This design was run with modified .lib files in place of the original ASAP7 PDK's. Gate delays, capacitances and power were changed (see the excerpt below), so these are not the results of the original ASAP7. The PDK's .lef, .gds and wire RC files are unchanged.

## src/rtl/sfifo_pkg.sv

```systemverilog
// sfifo_pkg
//   Shared definitions for the single-clock FIFO:
//   - default parameter values for sfifo
//   - cnt_width(): width of pointers and fill count (one extra bit so a
//     completely full FIFO is distinguishable from an empty one)
//   - sfifo_flags_t: bundle of the status decodes produced from the count
package sfifo_pkg;

    localparam int DSIZE_DEF     = 8;
    localparam int ASIZE_DEF     = 4;
    localparam int FWFT_DEF      = 0;
    localparam int AFULL_TH_DEF  = 12;
    localparam int AEMPTY_TH_DEF = 2;

    // Pointers and count carry ASIZE+1 bits: count ranges 0..2**ASIZE.
    function automatic int cnt_width(input int asize);
        return asize + 1;
    endfunction

    typedef struct packed {
        logic wfull;
        logic afull;
        logic rempty;
        logic aempty;
    } sfifo_flags_t;

endpackage

```

## src/rtl/sfifo_mem.sv

```systemverilog
// sfifo_mem
//   DEPTH x DSIZE storage for sfifo. Synchronous write port, asynchronous
//   (combinational) read port. Contents are not reset.
// Ports:
//   i_clk    : clock, write happens on the rising edge
//   i_we     : write enable
//   i_waddr  : write address
//   i_wdata  : write data
//   i_raddr  : read address
//   o_rdata  : word at i_raddr (combinational)
module sfifo_mem #(
    parameter int DSIZE = 8,
    parameter int ASIZE = 4
) (
    input  logic             i_clk,
    input  logic             i_we,
    input  logic [ASIZE-1:0] i_waddr,
    input  logic [DSIZE-1:0] i_wdata,
    input  logic [ASIZE-1:0] i_raddr,
    output logic [DSIZE-1:0] o_rdata
);

    localparam int DEPTH = 1 << ASIZE;

    logic [DSIZE-1:0] mem_q [DEPTH];

    always_ff @(posedge i_clk) begin
        if (i_we) begin
            mem_q[i_waddr] <= i_wdata;
        end
    end

    assign o_rdata = mem_q[i_raddr];

endmodule

```

## src/rtl/sfifo.sv

```systemverilog
// sfifo
//   Single-clock synchronous FIFO with fill count, almost-full/almost-empty
//   thresholds, sticky overflow/underflow flags, synchronous flush and a
//   selectable read mode (registered read or first-word-fall-through).
// Ports:
//   i_clk      : clock
//   i_rst_n    : asynchronous active-low reset
//   i_wr       : write request          i_wdata : write data
//   i_rd       : read request / FWFT pop of the displayed head word
//   o_rdata    : read data
//   o_wfull    : count == DEPTH         o_afull  : count >= AFULL_TH
//   o_rempty   : count == 0             o_aempty : count <= AEMPTY_TH
//   o_count    : fill level 0..DEPTH
//   i_flush    : synchronous clear of contents (pointers/count)
//   i_clr_err  : clears o_ovf/o_udf
//   o_ovf      : sticky, write attempted while full
//   o_udf      : sticky, read attempted while empty
module sfifo
    import sfifo_pkg::*;
#(
    parameter int DSIZE     = DSIZE_DEF,
    parameter int ASIZE     = ASIZE_DEF,
    parameter int FWFT      = FWFT_DEF,
    parameter int AFULL_TH  = AFULL_TH_DEF,
    parameter int AEMPTY_TH = AEMPTY_TH_DEF
) (
    input  logic                        i_clk,
    input  logic                        i_rst_n,
    input  logic                        i_wr,
    input  logic [DSIZE-1:0]            i_wdata,
    input  logic                        i_rd,
    output logic [DSIZE-1:0]            o_rdata,
    output logic                        o_wfull,
    output logic                        o_afull,
    output logic                        o_rempty,
    output logic                        o_aempty,
    output logic [cnt_width(ASIZE)-1:0] o_count,
    input  logic                        i_flush,
    input  logic                        i_clr_err,
    output logic                        o_ovf,
    output logic                        o_udf
);

    localparam int DEPTH = 1 << ASIZE;
    localparam int CW    = cnt_width(ASIZE);

    generate
        if (ASIZE < 1 || AEMPTY_TH < 0 || AEMPTY_TH >= AFULL_TH || AFULL_TH > DEPTH) begin : g_bad_param
            $fatal(1, "sfifo: illegal parameters (need ASIZE>=1, 0<=AEMPTY_TH<AFULL_TH<=DEPTH)");
        end
    endgenerate

    logic [CW-1:0]    wptr_q, wptr_d;
    logic [CW-1:0]    rptr_q, rptr_d;
    logic [CW-1:0]    count_q, count_d;
    logic             ovf_q, ovf_d;
    logic             udf_q, udf_d;
    logic             wr_acc, rd_acc;
    logic             wr_rej, rd_rej;
    logic             mem_we;
    logic [DSIZE-1:0] mem_rdata;
    sfifo_flags_t     flags;

    // Status decodes look only at the registered count, so there is no
    // combinational path from any input to a flag.
    always_comb begin
        flags.wfull  = (count_q == CW'(DEPTH));
        flags.afull  = (count_q >= CW'(AFULL_TH));
        flags.rempty = (count_q == '0);
        flags.aempty = (count_q <= CW'(AEMPTY_TH));
    end

    assign o_wfull  = flags.wfull;
    assign o_afull  = flags.afull;
    assign o_rempty = flags.rempty;
    assign o_aempty = flags.aempty;
    assign o_count  = count_q;
    assign o_ovf    = ovf_q;
    assign o_udf    = udf_q;

    // Flush masks both requests: nothing is stored or popped and no error
    // is raised in that cycle.
    always_comb begin
        wr_acc = i_wr & ~flags.wfull  & ~i_flush;
        rd_acc = i_rd & ~flags.rempty & ~i_flush;
        wr_rej = i_wr &  flags.wfull  & ~i_flush;
        rd_rej = i_rd &  flags.rempty & ~i_flush;
    end

    always_comb begin
        wptr_d = wptr_q;
        rptr_d = rptr_q;
        if (i_flush) begin
            wptr_d = '0;
            rptr_d = '0;
        end else begin
            if (wr_acc) begin
                wptr_d = wptr_q + CW'(1);
            end
            if (rd_acc) begin
                rptr_d = rptr_q + CW'(1);
            end
        end
        // The extra pointer bit makes the modular difference exact over
        // 0..DEPTH, so the count follows the pointers without its own
        // increment/decrement bookkeeping.
        count_d = wptr_d - rptr_d;
        // A fresh error in the same cycle as a clear keeps the flag set.
        ovf_d = wr_rej | (ovf_q & ~i_clr_err);
        udf_d = rd_rej | (udf_q & ~i_clr_err);
    end

    always_ff @(posedge i_clk or negedge i_rst_n) begin
        if (!i_rst_n) begin
            wptr_q  <= '0;
            rptr_q  <= '0;
            count_q <= '0;
            ovf_q   <= 1'b0;
            udf_q   <= 1'b0;
        end else begin
            wptr_q  <= wptr_d;
            rptr_q  <= rptr_d;
            count_q <= count_d;
            ovf_q   <= ovf_d;
            udf_q   <= udf_d;
        end
    end

    // The storage has no reset; block writes while reset is held so no word
    // lands in the array from a request overlapping reset.
    assign mem_we = wr_acc & i_rst_n;

    sfifo_mem #(
        .DSIZE (DSIZE),
        .ASIZE (ASIZE)
    ) u_mem (
        .i_clk   (i_clk),
        .i_we    (mem_we),
        .i_waddr (wptr_q[ASIZE-1:0]),
        .i_wdata (i_wdata),
        .i_raddr (rptr_q[ASIZE-1:0]),
        .o_rdata (mem_rdata)
    );

    generate
        if (FWFT == 0) begin : g_reg_read
            // Head word is captured on the popping edge and held until the
            // next accepted read.
            logic [DSIZE-1:0] rdata_q;

            always_ff @(posedge i_clk or negedge i_rst_n) begin
                if (!i_rst_n) begin
                    rdata_q <= '0;
                end else if (rd_acc) begin
                    rdata_q <= mem_rdata;
                end
            end

            assign o_rdata = rdata_q;
        end else begin : g_fwft
            // Head word is always on the output; only meaningful when not empty.
            assign o_rdata = mem_rdata;
        end
    endgenerate

endmodule

```

## config.mk

```make
export PLATFORM = asap7
export DESIGN_NAME = sfifo
export DESIGN_NICKNAME = d
export VERILOG_FILES = /design/src/rtl/sfifo_pkg.sv /design/src/rtl/sfifo_mem.sv /design/src/rtl/sfifo.sv
export SDC_FILE = /design/constraint.sdc
export NUM_CORES = 1
export LEC_CHECK = 0
export ABC_AREA = 1
export BUFFER_PORTS_ARGS = -buffer_cell BUFx4_ASAP7_75t_R
export CORE_MARGIN = 1.2
export CORE_UTILIZATION = 50
export CORNER = TC
export CTS_BUF_LIST = BUFx4_ASAP7_75t_R
export CTS_CLUSTER_DIAMETER = 30
export DETAILED_ROUTE_END_ITERATION = 10
export PLACE_DENSITY_LB_ADDON = 0.25
export REMOVE_ABC_BUFFERS = 1
export SLEW_MARGIN = 15
export SYNTH_ARGS = -nofsm -noshare
export SYNTH_HDL_FRONTEND = slang
export SYNTH_SLANG_ARGS = --single-unit
export TC_NLDM_LIB_FILES = /design/modified/asap7sc7p5t_AO_RVT_TT_nldm_211120.lib /design/modified/asap7sc7p5t_INVBUF_RVT_TT_nldm_220122.lib /design/modified/asap7sc7p5t_OA_RVT_TT_nldm_211120.lib /design/modified/asap7sc7p5t_SIMPLE_RVT_TT_nldm_211120.lib /design/modified/asap7sc7p5t_SEQ_RVT_TT_nldm_220123.lib
```

## constraint.sdc

```tcl
# times in ps, capacitances in fF
create_clock -name i_clk -period 730 [get_ports i_clk]
set_input_delay 73 -clock i_clk [delete_from_list [all_inputs] [get_ports i_clk]]
set_output_delay 73 -clock i_clk [all_outputs]
set_load 3 [all_outputs]
```

## asap7_excerpts/config.mk

```make
# Some lines of asap7/config.mk
# A value set with ?= is a default, which the design's own settings replace.
export DONT_USE_CELLS          = *x1p*_ASAP7* *xp*_ASAP7*
export DONT_USE_CELLS          += SDF* ICG*
export IO_PLACER_H             ?= M4
export IO_PLACER_V             ?= M5
export PLACE_DENSITY ?= 0.60
export MIN_ROUTING_LAYER       ?= M2
export MIN_CLK_ROUTING_LAYER   ?= M4
export MAX_ROUTING_LAYER       ?= M7
```

## asap7_excerpts/tech.lef

```lef
# Some lines of asap7/lef/asap7_tech_1x_201209.lef
LAYER M1
  TYPE ROUTING ;
  DIRECTION VERTICAL ;
  PITCH 0.036 ;
  WIDTH 0.018 ;
END M1
LAYER M2
  TYPE ROUTING ;
  DIRECTION HORIZONTAL ;
  WIDTH 0.018 ;
  PITCH 0.045 0.036 ;
END M2
LAYER M3
  TYPE ROUTING ;
  DIRECTION VERTICAL ;
  PITCH 0.036 ;
  WIDTH 0.018 ;
END M3
LAYER M4
  TYPE ROUTING ;
  DIRECTION HORIZONTAL ;
  PITCH 0.048 ;
  WIDTH 0.024 ;
END M4
LAYER M5
  TYPE ROUTING ;
  DIRECTION VERTICAL ;
  PITCH 0.048 ;
  WIDTH 0.024 ;
END M5
LAYER M6
  TYPE ROUTING ;
  DIRECTION HORIZONTAL ;
  PITCH 0.064 ;
  WIDTH 0.032 ;
END M6
LAYER M7
  TYPE ROUTING ;
  DIRECTION VERTICAL ;
  PITCH 0.064 ;
  WIDTH 0.032 ;
  TYPE ROUTING ;
  DIRECTION VERTICAL ;
END M7
# Some lines of asap7/lef/asap7sc7p5t_28_R_1x_220121a.lef
SITE asap7sc7p5t
  CLASS CORE ;
  SIZE 0.054 BY 0.270 ;
END asap7sc7p5t
```

## asap7_excerpts/setRC.tcl

```tcl
# Some lines of asap7/setRC.tcl
# kohm/um and fF/um, for estimates until the routed wires are extracted.
set_layer_rc -layer M2 -resistance 4.62311E-02 -capacitance 1.84542E-01
set_layer_rc -layer M3 -resistance 3.63251E-02 -capacitance 1.53955E-01
set_layer_rc -layer M4 -resistance 2.03083E-02 -capacitance 1.89434E-01
set_layer_rc -layer M5 -resistance 1.93005E-02 -capacitance 1.71593E-01
set_layer_rc -layer M6 -resistance 1.18619E-02 -capacitance 1.76146E-01
set_layer_rc -layer M7 -resistance 1.25311E-02 -capacitance 1.47030E-01
set_wire_rc -signal -resistance 3.23151E-02 -capacitance 1.73323E-01
set_wire_rc -clock -resistance 5.13971E-02 -capacitance 1.44549E-01
```

## asap7_excerpts/modified/cells.lib

```liberty
/* Modified .lib (not the original ASAP7 values) */
/* An excerpt, not the whole library; the values are the modified ones that the flow read. Cells:
   for some kinds of gate, the type with the most total area after synthesis (run 1). It also covers
   part of the worst setup path after synthesis (run 1). Delay tables are given for some arcs of
   that path, cut to the rows and columns near its slews and loads. Where several tables fit an
   arc's edges, the slowest sets its delay; tables that set no delay on this path are left out. The
   other tables are samples, cut to their first index points. All files have the units and
   conditions of the first. Everything else is left out. */
/* /design/modified/asap7sc7p5t_AO_RVT_TT_nldm_211120.lib (modified) */
library (asap7sc7p5t_AO_RVT_TT_nldm_211120) {
  delay_model : table_lookup;
  capacitive_load_unit (1,ff);
  leakage_power_unit : "1pW";
  time_unit : "1ps";
  voltage_unit : "1V";
  input_threshold_pct_fall : 50;
  input_threshold_pct_rise : 50;
  nom_voltage : 0.7;
  output_threshold_pct_fall : 50;
  output_threshold_pct_rise : 50;
  slew_lower_threshold_pct_fall : 10;
  slew_lower_threshold_pct_rise : 10;
  slew_upper_threshold_pct_fall : 90;
  slew_upper_threshold_pct_rise : 90;
  lu_table_template (delay_template_7x7_x1) {
    variable_1 : input_net_transition;
    variable_2 : total_output_net_capacitance;
  }
  power_lut_template (power_template_7x7_x1) {
    variable_1 : input_transition_time;
    variable_2 : total_output_net_capacitance;
  }
  cell (AO21x1_ASAP7_75t_R) {
    area : 0.08748;
    leakage_power () {
      value : 245.093;
    }
    pin (Y) {
      direction : output;
      function : "(A1 * A2) + (B)";
      max_capacitance : 46.08;
      internal_power () {
        related_pin : "B";
        when : "(!A1 * !A2)";
        rise_power (power_template_7x7_x1) {
          index_1 ("5, 10, 20");
          index_2 ("0.72, 1.44, 2.88");
          values ( \
            "0.0626646, 0.0651781, 0.0672359", \
            "0.0600854, 0.0624569, 0.0645904", \
            "0.0575583, 0.059557, 0.0622492" \
          );
        }
      }
    }
    pin (A1) {
      direction : input;
      capacitance : 0.483742;
    }
    pin (A2) {
      direction : input;
      capacitance : 0.495917;
    }
    pin (B) {
      direction : input;
      capacitance : 0.496541;
    }
  }
  cell (AOI21x1_ASAP7_75t_R) {
    area : 0.11664;
    pin (Y) {
      direction : output;
      function : "(!A1 * !B) + (!A2 * !B)";
      max_capacitance : 23.04;
      timing () {
        related_pin : "A2";
        timing_sense : negative_unate;
        timing_type : combinational;
        cell_fall (delay_template_7x7_x1) {
          index_1 ("10, 20");
          index_2 ("5.76, 11.52");
          values ( \
            "20.916, 35.4921", \
            "23.087, 37.6709" \
          );
        }
      }
    }
    pin (A1) {
      direction : input;
      capacitance : 0.967892;
    }
    pin (A2) {
      direction : input;
      capacitance : 0.838061;
    }
    pin (B) {
      direction : input;
      capacitance : 0.986902;
    }
  }
}
/* /design/modified/asap7sc7p5t_INVBUF_RVT_TT_nldm_220122.lib (modified) */
library (asap7sc7p5t_INVBUF_RVT_TT_nldm_211120) {
  lu_table_template (delay_template_7x7_x1) {
    variable_1 : input_net_transition;
    variable_2 : total_output_net_capacitance;
  }
  cell (BUFx12f_ASAP7_75t_R) {
    area : 0.26244;
    leakage_power () {
      value : 2152.77;
    }
    pin (Y) {
      direction : output;
      function : "A";
      max_capacitance : 368.64;
    }
    pin (A) {
      direction : input;
      capacitance : 2.57717;
    }
  }
  cell (BUFx2_ASAP7_75t_R) {
    area : 0.0729;
    pin (Y) {
      direction : output;
      function : "A";
      max_capacitance : 92.16;
      timing () {
        related_pin : "A";
        timing_sense : positive_unate;
        timing_type : combinational;
        cell_rise (delay_template_7x7_x1) {
          index_1 ("5, 10");
          index_2 ("1.44, 2.88");
          values ( \
            "19.8814, 23.7739", \
            "21.9683, 25.779" \
          );
        }
      }
    }
    pin (A) {
      direction : input;
      capacitance : 0.587707;
    }
  }
  cell (INVx1_ASAP7_75t_R) {
    area : 0.04374;
    leakage_power () {
      value : 87.4815;
    }
    pin (Y) {
      direction : output;
      function : "!A";
      max_capacitance : 46.08;
      timing () {
        related_pin : "A";
        timing_sense : negative_unate;
        timing_type : combinational;
        cell_rise (delay_template_7x7_x1) {
          index_1 ("10, 20, 40, 80");
          index_2 ("0.72, 1.44");
          values ( \
            "9.30832, 12.429", \
            "12.4047, 16.3374", \
            "16.7882, 22.1475", \
            "22.5597, 30.0919" \
          );
        }
      }
    }
    pin (A) {
      direction : input;
      capacitance : 0.638526;
    }
  }
}
/* /design/modified/asap7sc7p5t_OA_RVT_TT_nldm_211120.lib (modified) */
library (asap7sc7p5t_OA_RVT_TT_nldm_211120) {
  lu_table_template (delay_template_7x7_x1) {
    variable_1 : input_net_transition;
    variable_2 : total_output_net_capacitance;
  }
  cell (OA21x2_ASAP7_75t_R) {
    area : 0.10206;
    pin (Y) {
      direction : output;
      function : "(A1 * B) + (A2 * B)";
      max_capacitance : 92.16;
      timing () {
        related_pin : "B";
        timing_sense : positive_unate;
        timing_type : combinational;
        when : "(A1 * !A2)";
        cell_rise (delay_template_7x7_x1) {
          index_1 ("5, 10");
          index_2 ("1.44, 2.88");
          values ( \
            "20.7032, 24.197", \
            "21.7964, 25.2886" \
          );
        }
      }
    }
    pin (A1) {
      direction : input;
      capacitance : 0.604606;
    }
    pin (A2) {
      direction : input;
      capacitance : 0.637531;
    }
    pin (B) {
      direction : input;
      capacitance : 0.624193;
    }
  }
  cell (OAI21x1_ASAP7_75t_R) {
    area : 0.11664;
    leakage_power () {
      value : 360.018;
    }
    pin (Y) {
      direction : output;
      function : "(!A1 * !A2) + (!B)";
      max_capacitance : 46.08;
    }
    pin (A1) {
      direction : input;
      capacitance : 1.21252;
    }
    pin (A2) {
      direction : input;
      capacitance : 1.03822;
    }
    pin (B) {
      direction : input;
      capacitance : 1.36325;
    }
  }
}
/* /design/modified/asap7sc7p5t_SIMPLE_RVT_TT_nldm_211120.lib (modified) */
library (asap7sc7p5t_SIMPLE_RVT_TT_nldm_211120) {
  lu_table_template (delay_template_7x7_x1) {
    variable_1 : input_net_transition;
    variable_2 : total_output_net_capacitance;
  }
  power_lut_template (power_template_7x7_x1) {
    variable_1 : input_transition_time;
    variable_2 : total_output_net_capacitance;
  }
  cell (AND2x2_ASAP7_75t_R) {
    area : 0.08748;
    pin (Y) {
      direction : output;
      function : "(A * B)";
      max_capacitance : 92.16;
      timing () {
        related_pin : "B";
        timing_sense : positive_unate;
        timing_type : combinational;
        cell_rise (delay_template_7x7_x1) {
          index_1 ("10, 20, 40");
          index_2 ("1.44, 2.88");
          values ( \
            "18.0961, 21.1968", \
            "20.7175, 23.7953", \
            "25.0996, 28.2526" \
          );
        }
      }
    }
    pin (A) {
      direction : input;
      capacitance : 0.599324;
    }
    pin (B) {
      direction : input;
      capacitance : 0.652639;
    }
  }
  cell (AND2x4_ASAP7_75t_R) {
    area : 0.1458;
    leakage_power () {
      value : 668.048;
    }
    pin (Y) {
      direction : output;
      function : "(A * B)";
      max_capacitance : 184.32;
    }
    pin (A) {
      direction : input;
      capacitance : 1.2683;
    }
    pin (B) {
      direction : input;
      capacitance : 1.22316;
    }
  }
  cell (FAx1_ASAP7_75t_R) {
    area : 0.20412;
    leakage_power () {
      value : 454.084;
    }
    pin (CON) {
      direction : output;
      function : "(!A * !B) + (!A * !CI) + (!B * !CI)";
      max_capacitance : 46.08;
      timing () {
        related_pin : "CI";
        timing_sense : negative_unate;
        timing_type : combinational;
        when : "(!A * B)";
        cell_rise (delay_template_7x7_x1) {
          index_1 ("10, 20");
          index_2 ("2.88, 5.76");
          values ( \
            "39.5466, 63.7523", \
            "42.8216, 66.9846" \
          );
        }
      }
    }
    pin (SN) {
      direction : output;
      function : "(A * B * !CI) + (A * !B * CI) + (!A * B * CI) + (!A * !B * !CI)";
      max_capacitance : 46.08;
    }
    pin (A) {
      direction : input;
      capacitance : 1.82696;
    }
    pin (B) {
      direction : input;
      capacitance : 1.99671;
    }
    pin (CI) {
      direction : input;
      capacitance : 1.49446;
    }
  }
  cell (NAND2x1_ASAP7_75t_R) {
    area : 0.08748;
    leakage_power () {
      value : 119.519;
    }
    pin (Y) {
      direction : output;
      function : "(!A) + (!B)";
      max_capacitance : 46.08;
      timing () {
        related_pin : "B";
        timing_sense : negative_unate;
        timing_type : combinational;
        cell_rise (delay_template_7x7_x1) {
          index_1 ("20, 40");
          index_2 ("0.72, 1.44");
          values ( \
            "15.837, 19.9681", \
            "21.1533, 26.7896" \
          );
        }
      }
    }
    pin (A) {
      direction : input;
      capacitance : 0.910968;
    }
    pin (B) {
      direction : input;
      capacitance : 0.911105;
    }
  }
  cell (NOR2x1_ASAP7_75t_R) {
    area : 0.08748;
    leakage_power () {
      value : 108.323;
    }
    pin (Y) {
      direction : output;
      function : "(!A * !B)";
      max_capacitance : 46.08;
      timing () {
        related_pin : "B";
        timing_sense : negative_unate;
        timing_type : combinational;
        cell_fall (delay_template_7x7_x1) {
          index_1 ("5, 10, 20");
          index_2 ("1.44, 2.88, 5.76");
          values ( \
            "8.94051, 13.2353, 21.6691", \
            "10.3875, 14.8003, 23.2008", \
            "13.3507, 17.8803, 26.3691" \
          );
        }
      }
      internal_power () {
        related_pin : "B";
        rise_power (power_template_7x7_x1) {
          index_1 ("5, 10");
          index_2 ("0.72, 1.44, 2.88");
          values ( \
            "0.155095, 0.158135, 0.160319", \
            "0.150178, 0.154855, 0.156152" \
          );
        }
      }
    }
    pin (A) {
      direction : input;
      capacitance : 0.881197;
    }
    pin (B) {
      direction : input;
      capacitance : 0.895118;
    }
  }
  cell (TIEHIx1_ASAP7_75t_R) {
    area : 0.04374;
    leakage_power () {
      value : 1.13111;
    }
    pin (H) {
      direction : output;
      function : "1";
    }
  }
  cell (XOR2x2_ASAP7_75t_R) {
    area : 0.16038;
    leakage_power () {
      value : 411.587;
    }
    pin (Y) {
      direction : output;
      function : "(A * !B) + (!A * B)";
      max_capacitance : 92.16;
      timing () {
        related_pin : "A";
        timing_sense : positive_unate;
        timing_type : combinational;
        when : "!B";
        cell_rise (delay_template_7x7_x1) {
          index_1 ("5, 10, 20");
          index_2 ("1.44, 2.88");
          values ( \
            "18.3659, 21.4806", \
            "19.3276, 22.4403", \
            "21.111, 24.2091" \
          );
        }
      }
    }
    pin (A) {
      direction : input;
      capacitance : 1.16946;
    }
    pin (B) {
      direction : input;
      capacitance : 1.23448;
    }
  }
}
/* /design/modified/asap7sc7p5t_SEQ_RVT_TT_nldm_220123.lib (modified) */
library (asap7sc7p5t_SEQ_RVT_TT_nldm_220123) {
  lu_table_template (delay_template_7x7) {
    variable_1 : input_net_transition;
    variable_2 : total_output_net_capacitance;
  }
  power_lut_template (passive_power_template_7x1) {
    variable_1 : input_transition_time;
  }
  cell (DFFASRHQNx1_ASAP7_75t_R) {
    area : 0.37908;
    pin (QN) {
      direction : output;
      function : "IQN";
      max_capacitance : 46.08;
      timing () {
        related_pin : "CLK";
        timing_sense : non_unate;
        timing_type : rising_edge;
        cell_fall (delay_template_7x7) {
          index_1 ("5, 10");
          index_2 ("0.72, 1.44, 2.88, 5.76");
          values ( \
            "70.1038, 77.8982, 90.0696, 108.065", \
            "72.3973, 80.2096, 92.3868, 110.382" \
          );
        }
      }
    }
    pin (CLK) {
      direction : input;
      capacitance : 0.472157;
    }
    pin (D) {
      direction : input;
      capacitance : 0.572913;
    }
    pin (RESETN) {
      direction : input;
      capacitance : 0.754586;
    }
    pin (SETN) {
      direction : input;
      capacitance : 1.10104;
    }
    ff (IQN,IQNN) {
      clear : "!SETN";
      clocked_on : "CLK";
      next_state : "!D";
      preset : "!RESETN";
    }
  }
  cell (DFFHQNx1_ASAP7_75t_R) {
    area : 0.2916;
    leakage_power () {
      value : 482.448;
    }
    pin (QN) {
      direction : output;
      function : "IQN";
      max_capacitance : 46.08;
    }
    pin (CLK) {
      direction : input;
      capacitance : 0.484231;
      internal_power () {
        when : "(!D * !QN)";
        fall_power (passive_power_template_7x1) {
          index_1 ("5, 10, 20");
          values ( \
            "0.355779, 0.353651, 0.349994" \
          );
        }
      }
    }
    pin (D) {
      direction : input;
      capacitance : 0.569998;
    }
    ff (IQN,IQNN) {
      clocked_on : "CLK";
      next_state : "!D";
    }
  }
}
```

Results with the modified .lib:
**After elaboration in Yosys (flattened, before gate mapping)**

Memories as Yosys holds them, arrays and structs flattened. A register that Yosys moved wholly into a read port is not among the register bits.
Cells that the tools add are included.

- Latch bits: 0
- ROM bits: 0
- Output and inout port bits: 19
- Bits of input ports: 14
- Word-level logic and storage cells: 37
- Memory bits (writable): 128
- Bits in registers: 17
- Memories kept: 1

Memory list:

| name | depth | bits a word | read ports | clocked after memory_dff | write ports | line | text |
|---|---|---|---|---|---|---|---|
| u_mem.mem_q | 16 | 8 | 1 | 1 | 1 | sfifo_mem.sv:25 | `logic [DSIZE-1:0] mem_q [DEPTH];` |

- Multipliers: 0
- Order comparisons: 2
- Shift operators: 0
- Bitwise gates (word level): 17
- Divide/modulo/power cells: 0
- Muxes and demuxes: 6
- Reduce and logical (&&, ||, !) cells: 2
- $add $sub $neg: 3
- Eq/ne operators: 1

Operators by type and width:

| cell | number |
|---|---|
| $mux W5 | 4 |
| $and A1 B1 Y1 | 11 |
| $add A5 B1 Y5 const B | 2 |
| $eq A5 B5 Y1 const B | 1 |
| $ge A5 B4 Y1 const B | 1 |
| $le A5 B2 Y1 const B | 1 |
| $logic_not A5 Y1 | 1 |
| $sub A5 B5 Y5 | 1 |
| $not A1 Y1 | 4 |
| $mux W1 | 2 |
| $or A1 B1 Y1 | 2 |
| $logic_not A1 Y1 | 1 |

**Longest topological paths before layout**

Gate-level depths: netlist (run 1).

- Depth in word-level cells: 7
- Gate-level depth with buffers: 16
- Depth with buffers taken out: 14

**Modules after synthesis**

A second synthesis (run 1) with hierarchy kept.

- Cell total of the unflattened synthesis: 854
- Area total of the unflattened synthesis: 115.124 µm²

By module, submodules not included:

| module | area each (µm²) | cells each | instances | seq. area each (µm²) |
|---|---|---|---|---|
| sfifo_mem | 94.056 | 705 | 1 | 37.325 |
| sfifo | 21.068 | 149 | 1 | 9.477 |

**Worst setup path after synthesis (run 1)**

No wires, ideal clock.

- Kind: flip-flop to flip-flop
- From: register count_q[4] (netlist: o_count[4])
- To: register count_q[2] (netlist: o_count[2])
- Library setup time: 34.9 ps
- Arrival: 386.4 ps
- Slack: 308.7 ps
- Data required time: 695.1 ps
- Clock period less this slack: 421.3 ps
- Stages on the path, launching flop included: 12
- Cell sequence: DFFASRHQNx1 -> INVx2 -> AND3x1 -> AOI21x1 -> NAND2x1 -> AND2x2 -> OA21x2 -> BUFx2 -> NOR2x1 -> FAx1 -> FAx1 -> INVx1

- Word-level cells in the longest chain between the ends: 7
- Elaborated cells between the ends (all ways): 13
- Those cells by class: 1 x add/sub; 1 x eq/ne; 4 x mux; 6 x bitwise; 1 x reduce/logical

Ends and longest elaborated chain:

| element | line | text |
|---|---|---|
| start, declared | sfifo.sv:55 | `logic [CW-1:0] count_q, count_d;` |
| start signal, assigned | sfifo.sv:123 | `count_q <= count_d;` |
| $eq A5 B5 Y1 | sfifo.sv:67 | `flags.wfull = (count_q == CW'(DEPTH));` |
| $not A1 Y1 | sfifo.sv:84 | `wr_acc = i_wr & ~flags.wfull & ~i_flush;` |
| $and A1 B1 Y1 (2 in a row) | sfifo.sv:84 |  |
| $mux W5 | sfifo.sv:97 | `if (wr_acc) begin` |
| $mux W5 | sfifo.sv:93 | `if (i_flush) begin` |
| via wptr_d[0] | sfifo.sv:53 | `logic [CW-1:0] wptr_q, wptr_d;` |
| $sub A5 B5 Y5 | sfifo.sv:107 | `count_d = wptr_d - rptr_d;` |
| via count_d[2] | sfifo.sv:55 |  |

The timed path passes the listed nets, and every way through them passes these cells.

**Cells and area after synthesis (run 1), for the excerpt's cell types**

Cells by type:

| library cell | number | area (µm²) |
|---|---|---|
| DFFHQNx1 | 128 | 37.325 |
| AO21x1 | 229 | 20.033 |
| NOR2x1 | 158 | 13.822 |
| AOI21x1 | 83 | 9.681 |
| DFFASRHQNx1 | 25 | 9.477 |
| INVx1 | 113 | 4.943 |
| BUFx12f | 10 | 2.624 |
| BUFx2 | 31 | 2.260 |
| AND2x4 | 11 | 1.604 |
| XOR2x2 | 6 | 0.962 |
| AND2x2 | 9 | 0.787 |
| OAI21x1 | 6 | 0.700 |
| NAND2x1 | 6 | 0.525 |
| FAx1 | 2 | 0.408 |
| OA21x2 | 2 | 0.204 |
| TIEHIx1 | 1 | 0.044 |
| types not in the excerpt (15) | 49 | 6.196 |
| total | 869 | 111.595 |

**Worst setup path after synthesis (run 1), arc by arc**

No wires, ideal clock.

- Kind: flip-flop to flip-flop
- Clock arrival at the launching flip-flop: 0.0 ps

Arcs:

| library cell | arc | edge in and out | input transition (ps) | fanout | load (fF) | arc delay (ps) |
|---|---|---|---|---|---|---|
| DFFASRHQNx1 | CLK -> QN | rise -> fall | 0.0 | 3 | 2.56 | 85.1 |
| INVx2 | A -> Y | fall -> rise | 48.1 | 4 | 4.91 | 29.3 |
| AND3x1 | A -> Y | rise -> rise | 34.6 | 2 | 1.20 | 27.6 |
| AOI21x1 | A2 -> Y | rise -> fall | 15.2 | 8 | 6.39 | 23.6 |
| NAND2x1 | B -> Y | fall -> rise | 39.6 | 2 | 1.07 | 23.8 |
| AND2x2 | B -> Y | rise -> rise | 25.9 | 1 | 0.62 | 20.2 |
| OA21x2 | B -> Y | rise -> rise | 7.5 | 1 | 0.59 | 19.2 |
| BUFx2 | A -> Y | rise -> rise | 9.3 | 3 | 2.53 | 24.6 |
| NOR2x1 | B -> Y | rise -> fall | 17.7 | 1 | 1.49 | 12.8 |
| FAx1 | CI -> CON | fall -> rise | 14.8 | 3 | 3.34 | 45.0 |
| FAx1 | CI -> SN | rise -> fall | 83.3 | 1 | 0.64 | 59.4 |
| INVx1 | A -> Y | fall -> rise | 39.7 | 1 | 0.57 | 15.6 |

- Arrival: 386.4 ps
- Data required time: 695.1 ps
- Slack: 308.7 ps

Results with the modified .lib:
==> results of run 1 <==
[cell families (layout without fill, tap and decap cells)]
group	count (synthesis)	count (layout)
other	1	25
flip-flops	153	153
XOR/XNOR	8	8
AO/OA/AOI/OAI	329	329
buffers and inverters	166	190
adder cells (fa/ha/maj)	2	2
AND/OR/NAND/NOR	210	210
[metrics by stage]
stage | setup WS (ps) | hold slack [ps] | setup TNS [ps] | cells | area [um2]
floorplan | -54.0 | 44.6 | -143 | 843 | 107
global placement | 216 | 77.7 | 0 | 988 | 113
detailed placement | 208 | 78.0 | 0 | 988 | 113
CTS | 238 | 0.417 | 0 | 1022 | 117
global route | 217 | 2.57 | 0 | 1025 | 117
finish | 233 | 9.40 | 0 | 1025 | 117
[per-layer routing]
layer | vias to the layer above | GRT usage [%]
M3 | 269 | 16.6
M7 | - | 0
M2 | 3865 | 19.7
M5 | 0 | 1.59
M4 | 27 | 1.91
M1 | 2853 | -
M6 | 0 | 0
[where the power goes]
part           switching [mW]  internal, mW  total [mW]  leakage [nW]
registers              0.0121         0.171       0.183          67.0
logic                  0.0738        0.0427       0.117           129
clock network          0.0931        0.0341       0.127          7.58
total                   0.179         0.247       0.427           203
[sequential cells by signal, indices dropped and copies added (netlist names)]
| name | cells |
|---|---|
| u_mem.mem_q | 128 |
| o_count | 5 |
| o_ovf | 1 |
| wptr_q | 5 |
| o_rdata | 8 |
| rptr_q | 5 |
| o_udf | 1 |
[layout make-up]
class	count	area (um2)
tap	108	3.15
inverter	116	5.25
clock inverter	13	1.02
timing repair buffer	43	4.21
sequential	153	46.8
clock buffer	18	1.84
tie	25	1.09
fill	1171	99.7
multi-input combinational	549	53.5
[worst register-to-register path, stage delays in order (launching register included)]
cell and delay [ps]:
DFFASRHQNx1 190, INVx1 86, BUFx3 70, AO21x1 39
AO21x1 20, AO21x1 18, AO21x1 21, AND3x1 19
NOR2x1 10
[worst paths after layout]
path,endpoint,slack [ps],cells after the start
worst max-delay path,o_rdata[4]$_DFFE_PN0P_,233,8
worst min-delay path,u_mem.mem_q[7][3]$_DFFE_PP_,9,2
worst max register to register,o_rdata[4]$_DFFE_PN0P_,233,8
worst min register to register,u_mem.mem_q[6][3]$_DFFE_PP_,77,3
max in group asynchronous,o_count[0]$_DFF_PN0_,640,4
min in group asynchronous,o_rdata[0]$_DFFE_PN0P_,13,3
[placed cells by master, fill, tap and decap left out, types with 3 or more instances in the layout]
cell,count
AO21x1,229
OAI21x1,6
NOR2x1,158
AND2x6,3
INVx4,4
AOI21x1,83
AO21x2,4
XOR2x2,6
BUFx2,5
INVx2,5
DFFASRHQNx1,25
AND3x4,5
BUFx4,50
DFFHQNx1,128
TIEHIx1,25
BUFx3,5
AND2x4,11
NAND2x1,6
AND2x2,9
INVx1,113
AND3x1,14
INVx3,3
==> flow_metrics.tcl, run 1 <==
set metrics [dict create \
    wl_m4_um 121 \
    place.gp.congestion 0.545 \
    clkLatencyLatePin_ps 92 \
    crit_fanout 28 \
    yosysMostFrequentCell "AO21x1" \
    ys_top_cells_by_count "AO21x1, NOR2x1, DFFHQNx1, INVx1, AOI21x1" \
    grt_overflow 0 \
    period_needed_ps 497 \
    num_rows 54 \
    port_buffers 32 \
    design.core.area_um2 217 \
    dr.pass1.iters 4 \
    syn_inst 869 \
    viasPerCell 6.84 \
    crit_chain "INVx1 > BUFx3 > AO21x1 > AO21x1 > AO21x1 > AO21x1 > AND3x1 > NOR2x1" \
    rsz0062_at_grt "no" \
    hold_viol_final 0 \
    die_height_um 17.3 \
    cp-startpoint "rptr_q[1]$_DFF_PN0_" \
    relSlewSlack_pct 19.1 \
    crit_type "register to register" \
    grt_pass1_wl_mm 3.18 \
    yosysUniqueCellTypes 31 \
    vias 7014 \
    cts_buffers 17 \
    die_w_um 17.3 \
    postCtsHoldBufs 3 \
    finalPower_uw 427 \
    cts-root-buf "BUFx4" \
    cts_num_sinks 153 \
    clk_pin_slew_ps 32 \
    cts_setup_buffers 0 \
    wl_m3_um 982 \
    p_leak_nw 203 \
    async_reset_ff_share_pct 16.3 \
    synth_comb_area_leader "compound AO/OA/AOI/OAI gates" \
    yosysWarnings 1 \
    tritoncts "done" \
    ant_nets 0 \
    drv_cap 0 \
    slowest_stage "DFFASRHQNx1" \
    synth_xor_xnor_area_share_pct 1.15 \
    syn_to_final_growth_pct 4.72 \
    min_from "i_wdata[3]" \
    drive_gt1_share_pct 13.3 \
    ys_ff_latch 153 \
    setup_viol 0 \
    syn_area_um2 112 \
    initialDrtViolationCount 79 \
    h-tree-depth 4 \
    initial_core_util_pct 51.5 \
    min_path_type "input pin to register" \
    final-max-slew-violation-count 0 \
    synth.avg_cell_area_um2 0.128 \
    io_pins 33 \
    nets 921 \
    n_antenna_cell 0 \
    max_freq_mhz 2010 \
    critPathBufInv 2 \
    vdd_drop_max_v 0.00141 \
    synth_top_area_share_pct 33.4 \
    ys_top_cells_by_area "DFFHQNx1, AO21x1, NOR2x1" \
    cpMostUsedCell "AO21x1" \
    yosysSeqAreaShare_pct 41.9 \
    yosys.area_share.simple_pct 18.0 \
    critical-path-top-delay-family "flip-flops" \
    grt.total_usage_pct 8.18 \
    skew_ps 7.25 \
    cts_buffer_depth 2 \
    power_density_nw_per_um2 3650 \
    cts_resized 0 \
    drt-total-wl_mm 1.97 \
    worst-slew-pin-transition_ps 259 \
    synth_compound_area_share_pct 28.5 \
    wl_per_cell_um 1.92 \
    fin_util_pct 54.0 \
    rr_startpoint "rptr_q[1]$_DFF_PN0_" \
    min_period_over_period_pct 68.0 \
    synth-main-ff-cell "DFFHQNx1" \
    crit_path_end_kind "register" \
    grt_pass1_vias 6386 \
    synthAdderAreaFrac_pct 0.366 \
    required_ps 798 \
    maxUsedRoutingLayer "M5" \
    dpl.hpwl_mm 1.31 \
    arrival_ps 564 \
    status "finished clean" \
    wl_m2_um 840 \
    drc 0 \
    start_kind "register" \
    die_area_um2 301 \
    grt_max_degree 64 \
    max_stage_delay_ps 190 \
    synth_top_area_cell "DFFHQNx1" \
]
Note: power is estimated with default switching activity, not from simulation.
==> run 2, diff against run 1 <==
==> constraint.sdc (replaced) <==
# times in ps, capacitances in fF
create_clock -name i_clk -period 508 [get_ports i_clk]
set_input_delay 50.8 -clock i_clk [delete_from_list [all_inputs] [get_ports i_clk]]
set_output_delay 50.8 -clock i_clk [all_outputs]
set_load 3 [all_outputs]
Results with the modified .lib:
==> run 2 against run 1 <==
  * Register-to-register slack got worse by 140 ps
  * Final cell count increased by 1.5%
  * Critical path depth increased by 2
  * Core utilization increased by 0.53 points
  * Non-clock buffer count increased by 14
  * Total power increased by 45%
  * Clock power increased by 49%
  * Clock skew decreased by 0.20 ps
  * Count of clock-buffer cells in the layout decreased by 1
  * Global-route usage increased by 0.093 points
  * Critical path type unchanged
  * Largest cell class unchanged
  * Highest routed layer unchanged
==> flow_metrics.tcl, run 2 (synthesized netlist as in run 1, its figures left out) <==
set metrics [dict create \
    status "finished clean" \
    vias 7100 \
    crit_path_end_kind "register" \
    clkLatencyLatePin_ps 92 \
    syn_to_final_growth_pct 5.74 \
    p_sw_uw 264 \
    skew_ps 7.05 \
    nets 935 \
    die_height_um 17.3 \
    finalPower_uw 621 \
    initialDrtViolationCount 97 \
    design.core.area_um2 217 \
    start_kind "register" \
    n_antenna_cell 0 \
    seqPwrFrac_pct 42.2 \
    grt_overflow 0 \
    hold_viol_final 0 \
    wl_m3_um 997 \
    crit_type "register to register" \
    grt.total_usage_pct 8.27 \
    r2r_cells 10 \
    relSlewSlack_pct 44.7 \
    wl_m2_um 843 \
    ant_nets 0 \
    drt-total-wl_mm 2.00 \
    final_cell_mix "AO21x1, NOR2x1, DFFHQNx1" \
    cts_buffer_depth 2 \
    wl_m4_um 127 \
    clk_pin_slew_ps 32 \
    swShare_pct 42.6 \
    drive_gt1_share_pct 14.8 \
    post-place-ws_ps 92.0 \
    rsz0062_at_grt "no" \
    rr_startpoint "o_count[4]$_DFF_PN0_" \
    whs_endpoint "u_mem.mem_q[11][1]$_DFFE_PP_" \
    viasPerCell 6.83 \
    grt_max_degree 61 \
    setup_viol 0 \
    crit_fanout 8 \
    max_freq_mhz 2430 \
    largest_reg_flops 128 \
    drv_cap 0 \
    top_register "u_mem.mem_q" \
    h-tree-depth 4 \
    num_rows 54 \
    cts_num_sinks 153 \
    setup_ws_ps 96.6 \
    r2r_end "o_count[2]$_DFF_PN0_" \
    die_w_um 17.3 \
    rrSetupSlack_ps 97 \
    min_path_cells 3 \
    tritoncts "done" \
    p_leak_nw 206 \
    cts_buffers 17 \
    multiInputGateArea_um2 53.5 \
    holdWs_ps 6.19 \
    dpl.hpwl_mm 1.30 \
    arrival_ps 484 \
    wl_per_cell_um 1.92 \
    die_area_um2 301 \
    grt_pass1_wl_mm 3.22 \
    required_ps 581 \
    power.internal_uw 356 \
    fillCellCount 1178 \
    initial_core_util_pct 51.5 \
    worst-slew-pin-transition_ps 177 \
    dp.cells 991 \
    port_buffers 32 \
    grt_busiest_layer "M2" \
    power_density_nw_per_um2 5260 \
    m2_usage_pct 19.6 \
    grt_use_m3_pct 17.0 \
    register_area_um2 46.8 \
    min_from "i_wdata[1]" \
    drc 0 \
    comb_power_share_pct 27.3 \
    cts-root-buf "BUFx4" \
    final_common_cell "AO21x1" \
    final-max-slew-violation-count 0 \
    stdcell_count 1040 \
    period_needed_ps 411 \
    place.gp.congestion 0.554 \
    min_period_over_period_pct 81.0 \
    min_path_type "input pin to register" \
    grt_pass1_vias 6504 \
    cts_resized 0 \
    dr.pass1.iters 3 \
    m4_usage_pct 1.67 \
    vdd_drop_max_v 0.00165 \
    fin_util_pct 54.5 \
    io_pins 33 \
    clockPowerShare_pct 30.5 \
]
run 2: routing by layer:
| layer | up-vias | part of all wire [%] |
|---|---|---|
| M7 | - | 0 |
| M6 | 0 | 0 |
| M5 | 0 | 1.5 |
| M4 | 27 | 6.4 |
| M3 | 296 | 50 |
| M2 | 3895 | 42 |
| M1 | 2882 | - |
run 2: metrics by stage:
stage / area (um2) / TNS, ps
floorplan: 107 / -2558
global placement: 114 / 0
detailed placement: 114 / 0
CTS: 118 / 0
global route: 118 / 0
finish: 118 / 0
run 2: critical path, stage by stage, from the launching register on:
cell	delay, ps
DFFASRHQNx1	100
INVx2	23
AND3x1	27
AOI21x1	26
NAND2x1	27
AND2x2	21
OA21x2	25
NOR2x1	13
FAx1	48
FAx1	62
INVx1	17
run 2: worst max path at each step:
stage | from | end | slack, ps | cells after the start
5_1_grt | o_count[4]$_DFF_PN0_ | o_count[2]$_DFF_PN0_ | 72 | 10
2_1_floorplan | rptr_q[0]$_DFF_PN0_ | o_count[2]$_DFF_PN0_ | -276 | 6
6_report | o_count[4]$_DFF_PN0_ | o_count[2]$_DFF_PN0_ | 97 | 10
4_1_cts | o_count[4]$_DFF_PN0_ | o_count[2]$_DFF_PN0_ | 95 | 10
3_5_place_dp | o_count[4]$_DFF_PN0_ | o_count[2]$_DFF_PN0_ | 92 | 10
3_3_place_gp | o_count[4]$_DFF_PN0_ | o_count[2]$_DFF_PN0_ | 98 | 10
run 2: area by class of cell:
cell class	count	area share, %
Inverter	116	4.45
Clock buffer	17	1.47
Timing Repair Buffer	57	4.41
Tie cell	25	0.927
Clock inverter	15	1.08
Tap cell	108	2.67
Sequential cell	153	39.7
Multi-Input combinational cell	549	45.3
run 2: repair_timing:
item | in CTS | in global routing
hold endpoints to repair | 88 | 1
setup buffers | 0 | 0
hold buffers | 16 | 1
run 2: power groups by stage:
stage | logic, mW | registers, mW | clock network, mW
5_1_grt | 0.181 | 0.264 | 0.202
2_1_floorplan | 0.123 | 0.274 | 0
4_1_cts | 0.171 | 0.262 | 0.192
3_3_place_gp | 0.168 | 0.271 | 0
6_report | 0.169 | 0.262 | 0.189
3_5_place_dp | 0.168 | 0.271 | 0
==> run 3, diff against run 2 <==
==> constraint.sdc (replaced) <==
# times in ps, capacitances in fF
create_clock -name i_clk -period 350 [get_ports i_clk]
set_input_delay 35 -clock i_clk [delete_from_list [all_inputs] [get_ports i_clk]]
set_output_delay 35 -clock i_clk [all_outputs]
set_load 3 [all_outputs]
Results with the modified .lib:
==> run 3 against run 2 <==
  * The flow now finishes with violations (setup timing)
  * Non-clock buffer count rose by 48
  * Final cell count rose by 5.2%
  * Flip-flop and latch count did not move
  * Maximum frequency rose by 7.4%
  * Setup slack got worse by 130 ps
  * Global-route usage rose by 0.14 points
  * Routed wire length rose by 7.6%
  * Critical path depth rose by 4
  * Die area did not move
==> flow_metrics.tcl, run 3 (synthesized netlist as in run 1, its figures left out) <==
set metrics [dict create \
    status "complete, but fails checks" \
    violations "setup timing" \
    min_path_type "input pin to register" \
    cts_num_sinks 153 \
    grt.total_usage_pct 8.42 \
    skew_ps 7.64 \
    cts_buffers 17 \
    nets 989 \
    setup_viol 3 \
    crit_type "register to register" \
    initialDrtViolationCount 142 \
    grt_pass1_vias 6595 \
    fin_util_pct 57.1 \
    holdWs_ps 7.41 \
    power_density_nw_per_um2 7470 \
    n_antenna_cell 0 \
    cpMostUsedCell "AOI21x1" \
    drv_cap 0 \
    critPathBufInv 3 \
    crit_path_end_kind "register" \
    dpl.hpwl_mm 1.36 \
    port_buffers 32 \
    initial_core_util_pct 51.5 \
    start_kind "register" \
    arrival_ps 460 \
    cts_buffer_depth 2 \
    clkLatencyLatePin_ps 93 \
    ant_nets 0 \
    setup_ws_ps -33.1 \
    num_rows 54 \
    vdd_drop_max_v 0.00276 \
    final_common_cell "AO21x1" \
    rsz0062_at_grt "yes" \
    vias 7462 \
    final-max-slew-violation-count 0 \
    hold_viol_final 0 \
    crit_chain "BUFx3 > INVx2 > AND3x1 > AOI21x1 > NAND2x1 > AND2x2 > OA21x2 > NOR2x1 > FAx1 > INVx1 > AOI21x1 > AOI21x1 > AOI21x1 > XOR2x2" \
    grt_overflow 0 \
    p_leak_nw 232 \
    period_needed_ps 383 \
    wl_per_cell_um 1.96 \
    viasPerCell 6.82 \
    finalSetupTns_ps -92.4 \
    die_area_um2 301 \
    clk_pin_slew_ps 34 \
    io_pins 33 \
    dr.pass1.iters 4 \
    min_period_over_period_pct 109 \
    place.gp.congestion 0.539 \
    grt_max_degree 61 \
    finalPower_uw 923 \
    die_w_um 17.3 \
    critical-path-top-delay-family "flip-flops" \
    top_register "u_mem.mem_q" \
    drt-total-wl_mm 2.15 \
    max_freq_mhz 2610 \
    place_area_um2 117 \
    grt_pass1_wl_mm 3.25 \
    syn_to_final_growth_pct 10.8 \
    crit_fanout 3 \
    final_cell_mix "AO21x1, NOR2x1, DFFHQNx1" \
    drc 0 \
    tritoncts "done" \
    relSlewSlack_pct 62.9 \
    final_area_um2 124 \
    max_stage_delay_ps 91 \
    h-tree-depth 4 \
    design.core.area_um2 217 \
    drive_gt1_share_pct 19.7 \
    required_ps 427 \
    die_height_um 17.3 \
    slowest_stage "DFFASRHQNx1" \
    cts-root-buf "BUFx4" \
    worst-slew-pin-transition_ps 119 \
    largest_reg_flops 128 \
]
run 3: per-layer routing:
metal | global-route usage (%) | wire length (um) | share of wire [%] | up-vias
M1 | - | - | - | 2996
M2 | 19.3 | 856 | 40 | 4093
M3 | 17.9 | 1090 | 51 | 342
M4 | 1.89 | 173 | 8.1 | 31
M5 | 1.71 | 32 | 1.5 | 0
M6 | 0 | 0 | 0 | 0
M7 | 0 | 0 | 0 | -
run 3: worst paths after layout:
kind	startpoint	endpoint	slack (ps)	cells past startpoint
max	o_count[4]$_DFF_PN0_	o_count[4]$_DFF_PN0_	-33	14
min	i_flush	rptr_q[4]$_DFF_PN0_	7	6
max reg2reg	o_count[4]$_DFF_PN0_	o_count[4]$_DFF_PN0_	-33	14
min reg2reg	u_mem.mem_q[2][7]$_DFFE_PP_	u_mem.mem_q[2][7]$_DFFE_PP_	76	3
max in group asynchronous	i_rst_n	o_rdata[6]$_DFFE_PN0P_	246	6
min in group asynchronous	i_rst_n	wptr_q[0]$_DFF_PN0_	12	5
run 3: final cells by class:
| class | count | area, um2 |
|---|---|---|
| inverter | 116 | 5.25 |
| multi-input combinational | 555 | 54.8 |
| tie | 25 | 1.09 |
| fill | 1160 | 92.8 |
| timing repair buffer | 105 | 9.59 |
| clock inverter | 15 | 1.28 |
| clock buffer | 17 | 1.74 |
| sequential | 153 | 46.8 |
| tap | 108 | 3.15 |
run 3: metrics by stage:
step	std cells	worst slack, ps
global placement	1025	-30.0
detailed placement	1025	-33.1
floorplan	843	-434
CTS	1083	-31.6
global route	1094	-46.4
finish	1094	-33.1
run 3: timing repair:
item                                    in CTS  in global routing
resized for setup                            2                 14
endpoints found under the setup margin       4                 54
gates cloned                                 0                  6
hold buffers                                26                  2
pin swaps                                    1                  2
setup buffers                                0                  4
endpoints found under the hold margin       87                  2
run 3: worst register-to-register path, stage delays in order, from the launching register on:
cell         delay [ps]
DFFASRHQNx1          91
BUFx3                34
INVx2                10
AND3x1               23
AOI21x1              13
NAND2x1              18
AND2x2               20
OA21x2               22
NOR2x1               11
FAx1                 44
INVx1                23
AOI21x1              17
AOI21x1              10
AOI21x1              13
XOR2x2               19
run 3: power breakdown:
part	switching [mW]	leakage (nW)	internal (mW)	total, mW
clock	0.206	7.87	0.0712	0.277
sequential	0.0228	67.0	0.356	0.379
combinational	0.164	157	0.103	0.268
